==> src/rtl/ks_accum_16.sv <==
// rtl/ks_accum_16.sv - block accumulator built on a 16-bit Kogge-Stone adder
//
// kogge_stone_16bit : combinational 16-bit adder, S = Ai + Bi (17-bit result).
//
// ks_accum_16 : sums unsigned samples into blocks of up to BLOCK_LEN (1..256)
//    and presents each block sum on a valid/ready output port.
//    clk        - clock, rising edge
//    rst_n      - asynchronous active-low reset
//    clear      - synchronous abort of the current block, overrides handshakes
//    in_valid   - sample present on in_data
//    in_ready   - block accepting samples (state decode)
//    in_data    - 16-bit unsigned sample
//    in_last    - sample closes the block early
//    out_valid  - block result held on out_sum/out_ovf/out_count
//    out_ready  - consumer accepts the result
//    out_sum    - block sum
//    out_ovf    - at least one add in the block carried out of bit 15
//    out_count  - samples in the block, 1..BLOCK_LEN
//
// Build option KS_ACCUM_SATURATE_EN: a carrying add loads 16'hFFFF instead of
// the wrapped sum. out_ovf behaves the same in both builds.

module kogge_stone_16bit (
   input  logic [15:0] Ai,
   input  logic [15:0] Bi,
   output logic [16:0] S
);
   logic [15:0] g0, g1, g2, g3, g4;
   logic [15:0] p0, p1, p2, p3;

   assign g0 = Ai & Bi;
   assign p0 = Ai ^ Bi;

   // Prefix levels with span 1, 2, 4, 8. Shifting in ones for propagate keeps
   // the low bits (no partner at this span) unchanged.
   assign g1 = g0 | (p0 & (g0 << 1));
   assign p1 = p0 & ((p0 << 1) | 16'h0001);
   assign g2 = g1 | (p1 & (g1 << 2));
   assign p2 = p1 & ((p1 << 2) | 16'h0003);
   assign g3 = g2 | (p2 & (g2 << 4));
   assign p3 = p2 & ((p2 << 4) | 16'h000F);
   assign g4 = g3 | (p3 & (g3 << 8));

   // g4[i] is the carry out of bit i.
   assign S = {g4[15], p0 ^ {g4[14:0], 1'b0}};
endmodule

module ks_accum_16 #(
   parameter int BLOCK_LEN = 8
) (
   input  logic        clk,
   input  logic        rst_n,
   input  logic        clear,
   input  logic        in_valid,
   output logic        in_ready,
   input  logic [15:0] in_data,
   input  logic        in_last,
   output logic        out_valid,
   input  logic        out_ready,
   output logic [15:0] out_sum,
   output logic        out_ovf,
   output logic [8:0]  out_count
);
   typedef enum logic {ST_ACC = 1'b0, ST_OUT = 1'b1} state_t;

   localparam logic [8:0] BLK = BLOCK_LEN[8:0];

   state_t      state, state_nxt;
   logic [15:0] acc;
   logic        ovf;
   logic [8:0]  cnt;
   logic [16:0] s;
   logic [15:0] acc_next;
   logic [8:0]  cnt_inc;
   logic        ovf_next;
   logic        accept;
   logic        close_blk;

   kogge_stone_16bit u_add (
      .Ai (acc),
      .Bi (in_data),
      .S  (s)
   );

   assign accept    = in_valid && (state == ST_ACC) && !clear;
   assign cnt_inc   = cnt + 9'd1;
   assign close_blk = in_last || (cnt_inc == BLK);
   assign ovf_next  = ovf | s[16];

`ifdef KS_ACCUM_SATURATE_EN
   assign acc_next = s[16] ? 16'hFFFF : s[15:0];
`else
   assign acc_next = s[15:0];
`endif

   always_ff @(posedge clk or negedge rst_n) begin
      if (!rst_n) begin
         state <= ST_ACC;
      end else begin
         state <= state_nxt;
      end
   end

   always_comb begin
      state_nxt = state;
      in_ready  = 1'b0;
      out_valid = 1'b0;
      case (state)
         ST_ACC: begin
            in_ready = 1'b1;
            if (accept && close_blk) begin
               state_nxt = ST_OUT;
            end
         end
         ST_OUT: begin
            out_valid = 1'b1;
            if (out_ready) begin
               state_nxt = ST_ACC;
            end
         end
         default: state_nxt = ST_ACC;
      endcase
      if (clear) begin
         state_nxt = ST_ACC;
      end
   end

   always_ff @(posedge clk or negedge rst_n) begin
      if (!rst_n) begin
         acc       <= 16'd0;
         ovf       <= 1'b0;
         cnt       <= 9'd0;
         out_sum   <= 16'd0;
         out_ovf   <= 1'b0;
         out_count <= 9'd0;
      end else if (clear) begin
         acc <= 16'd0;
         ovf <= 1'b0;
         cnt <= 9'd0;
      end else if (accept) begin
         acc <= acc_next;
         ovf <= ovf_next;
         cnt <= cnt_inc;
         if (close_blk) begin
            out_sum   <= acc_next;
            out_ovf   <= ovf_next;
            out_count <= cnt_inc;
         end
      end else if ((state == ST_OUT) && out_ready) begin
         acc <= 16'd0;
         ovf <= 1'b0;
         cnt <= 9'd0;
      end
   end
endmodule

==> config.mk <==
export PLATFORM = ihp-sg13g2
export DESIGN_NAME = ks_accum_16
export DESIGN_NICKNAME = d
export VERILOG_FILES = /design/src/rtl/ks_accum_16.sv
export SDC_FILE = /design/constraint.sdc
export NUM_CORES = 1
export LEC_CHECK = 0
export ABC_CLOCK_PERIOD_IN_PS = 2500
export BUFFER_PORTS_ARGS = -buffer_cell sg13g2_buf_2
export CAP_MARGIN = 25
export CORE_ASPECT_RATIO = 0.5
export CORE_MARGIN = 17
export CORE_UTILIZATION = 55
export CTS_BUF_LIST = sg13g2_buf_4 sg13g2_buf_8
export CTS_CLUSTER_DIAMETER = 200
export DETAILED_ROUTE_END_ITERATION = 8
export HOLD_SLACK_MARGIN = 0.06
export MAX_ROUTING_LAYER = Metal4
export PLACE_DENSITY_LB_ADDON = 0.12
export RECOVER_POWER = 100
export SLEW_MARGIN = 20
export SYNTH_ARGS = -nofsm -noshare
export SYNTH_HDL_FRONTEND = slang
export SYNTH_SLANG_ARGS = --single-unit
==> constraint.sdc <==
create_clock -name clk -period 2.5 [get_ports clk]
set_input_delay 0.25 -clock clk [delete_from_list [all_inputs] [get_ports clk]]
set_output_delay 0.25 -clock clk [all_outputs]
set_load 0.02 [all_outputs]
==> impl_metrics.sql <==
INSERT INTO impl_metrics (metric_group, metric, value, unit) VALUES
('status', 'run_status', 'finished, final reports clean', ''),
('cells_and_area', 'drive_above_1_share', '0.0651', ''),
('placed_design', 'place_congestion', '0.615', ''),
('worst_setup_path', 'worst_setup_path_end_kind', 'flip-flop', ''),
('yosys', 'syn_area_per_cell', '14.6', 'sq um'),
('floorplanning', 'boundaryPins', '50', ''),
('floorplanning', 'num_rows', '18', ''),
('drt', 'avgViaCountPerCell', '6.36', ''),
('global_routing', 'vias_in_the_first_global_route', '3086', ''),
('pwr', 'power.static_leakage', '236', 'nW'),
('timing', 'finalCriticalPeriod', '2.16', 'ns'),
('global_routing', 'grt.total_usage', '0.108', ''),
('drt', 'detailroute.via_count', '3025', ''),
('yosys', 'synthesis.instances', '401', ''),
('drt', 'first_iter_violations', '176', ''),
('worst_setup_path', 'crit_required', '2.54', 'ns'),
('worst_setup_path', 'critPathLaunchType', 'flip-flop', ''),
('clock_network', 'cts_hold_repair.buffers', '0', ''),
('clock_network', 'number_of_clock_buffers_inserted_by_tritoncts', '9', ''),
('worst_setup_path', 'cp_max_fo', '6', ''),
('timing', 'drv_fanout', '0', ''),
('floorplanning', 'core_area', '9860', 'sq um'),
('placed_design', 'detailedPlace.worstSlack', '0.226', 'ns'),
('cells_and_area', 'finalNonFillerCells', '476', ''),
('clock_network', 'cts.sink_count', '53', ''),
('floorplanning', 'die_x', '180', 'microns'),
('drt', 'totalWireLength', '10.7', 'mm'),
('pwr', 'worst_ir_drop_vdd', '4.16', 'mV'),
('floorplanning', 'tapcell.inserted', '0', ''),
('global_routing', 'maximum_number_of_pins_on_one_net_before_global_route_repair', '9', ''),
('placed_design', 'dp_hpwl', '8.37', 'mm'),
('cells_and_area', 'antenna-diode-count', '0', ''),
('worst_setup_path', 'crit_path_top_delay_cell', 'a221oi_1', ''),
('cells_and_area', 'layout.nets', '497', ''),
('yosys', 'netlist-cell-type-count', '30', ''),
('clock_network', 'htree_levels', '3', ''),
('worst_setup_path', 'category_of_cells_accounting_for_the_largest_share_of_critical_path_delay', 'compound AO/OA/AOI/OAI gates', ''),
('timing', 'finalCritPeriodShare', '0.865', ''),
('floorplanning', 'floorplan.initialDensity', '0.592', ''),
('drt', 'drt-wirelength-per-cell', '22.4', 'microns'),
('job', 'max_cap_violation_count', '0', ''),
('drt', 'route.metal4.wl', '317', 'microns'),
('pwr', 'power.total', '0.00228', 'W'),
('drt', 'drt-pass1-iter-count', '4', ''),
('clock_network', 'path_clk_slew', '0.03', 'ns'),
('worst_setup_path', 'cp_num_buf_inv', '1', ''),
('global_routing', 'global_route.overflow_total', '0', ''),
('drt', 'ant_nets', '0', ''),
('drt', 'detail_route_metal3_wl', '4.94', 'mm'),
('worst_hold_path', 'hp-class', 'input port to flip-flop', ''),
('drt', 'drc', '0', ''),
('timing', 'final_critical_path_setup_slack', '0.338', 'ns'),
('worst_setup_path', 'critPathArrivalTime', '2.20', 'ns'),
('worst_setup_path', 'timing.setup.critical_path_class', 'flip-flop to flip-flop', ''),
('clock_network', 'ctsRootBufferMaster', 'buf_8', ''),
('worst_setup_path', 'crit_top_cell', 'a22oi_1', ''),
('yosys', 'ys_seq_elements', '53', ''),
('floorplanning', 'fp.dieArea', '19200', 'sq um'),
('clock_network', 'clk_path_buf_depth', '2', ''),
('timing', 'slew_viol_final', '0', ''),
('timing', 'hold_viol_final', '0', ''),
('yosys', 'post_synth_main_area_contributors', 'dfrbpq_1 44%, o21ai_1 10%, xnor2_1 7.7%', ''),
('placed_design', 'placedCellCount', '460', ''),
('drt', 'routedLengthmetal2', '5.41', 'mm'),
('yosys', 'ys.warnings.count', '1', ''),
('placed_design', 'portBuffers', '49', ''),
('clock_network', 'worst_skew_pair.late_latency', '0.17', 'ns'),
('clock_network', 'cts_tree', 'done', ''),
('timing', 'max_freq', '0.463', 'GHz'),
('cells_and_area', 'area_growth', '12.1', '%'),
('worst_setup_path', 'critical_path.cell_chain', 'a22oi_1 > o21ai_1 > a221oi_1 > a22oi_1 > a221oi_1 > o21ai_1 > nand4_1 > buf_1 > a21oi_1 > or3_1 > a22oi_1', '');
-- per-stage QoR --
stage,instance area [sq um],hold slack [ns]
floorplan,5840,0.294
global placement,6340,0.271
detailed placement,6340,0.276
CTS,6570,0.219
global route,6540,0.212
finish,6540,0.232
-- cells in the mapped netlist --
master	instances
a21o_1	8
a21oi_1	25
a221oi_1	7
a22oi_1	16
and2_1	7
and3_1	3
and4_1	1
buf_1	12
buf_2	5
buf_4	1
dfrbpq_1	53
inv_1	32
mux2_1	1
nand2_1	49
nand2b_1	5
nand3_1	9
nand3b_1	1
nand4_1	8
nor2_1	34
nor2b_1	2
nor3_1	7
nor3_2	1
nor4_1	5
o21ai_1	65
or2_1	4
or2_2	1
or3_1	2
or4_1	3
xnor2_1	31
xor2_1	3
-- flip-flops by register name (all words and copies together), names as in the netlist --
name,count
acc,16
cnt,9
out_count,9
out_ovf,1
out_sum,16
ovf,1
state,1
-- final timing paths --
kind | end | from | cells after the start | slack [ns]
min | state$_DFF_PN0_ | out_ready | 2 | 0.23
min in group asynchronous | acc[7]$_DFFE_PN0P_ | rst_n | 1 | 0.35
min reg2reg | out_count[2]$_DFFE_PN0P_ | out_count[2]$_DFFE_PN0P_ | 2 | 0.28
max | acc[14]$_DFFE_PN0P_ | acc[1]$_DFFE_PN0P_ | 11 | 0.34
max reg2reg | acc[14]$_DFFE_PN0P_ | acc[1]$_DFFE_PN0P_ | 11 | 0.34
max in group asynchronous | state$_DFF_PN0_ | rst_n | 4 | 1.37
-- power by group --
group	switching [W]	internal (W)
logic	0.000267	0.000149
clock network	0.000208	0.000269
registers	0.0000604	0.00133
total	0.000536	0.00174
-- area by class of cell --
type | count | area [sq um]
multi-input combinational | 298 | 2920
fill | 530 | 3320
inverter | 32 | 174
clock buffer | 9 | 212
sequential | 53 | 2600
clock inverter | 3 | 16.3
timing repair buffer | 81 | 624
-- routing by layer --
layer | part of all wire | track usage
Metal2 | 0.51 | 0.191
Metal3 | 0.46 | 0.128
Metal4 | 0.030 | 0
Metal5 | 0 | -
-- cell families after synthesis --
kind of cell           share of synthesized area
AO/OA/AOI/OAI                              0.204
XOR/XNOR                                  0.0846
buffers and inverters                     0.0550
flip-flops                                 0.445
multiplexers                             0.00311
AND/OR/NAND/NOR                            0.208
-- timing repair --
action | CTS | global route
hold endpoints to repair | 0 | 0
endpoints found under the setup margin | 0 | 1
setup buffers | 0 | 4
Power figures use the tool's default switching activity.
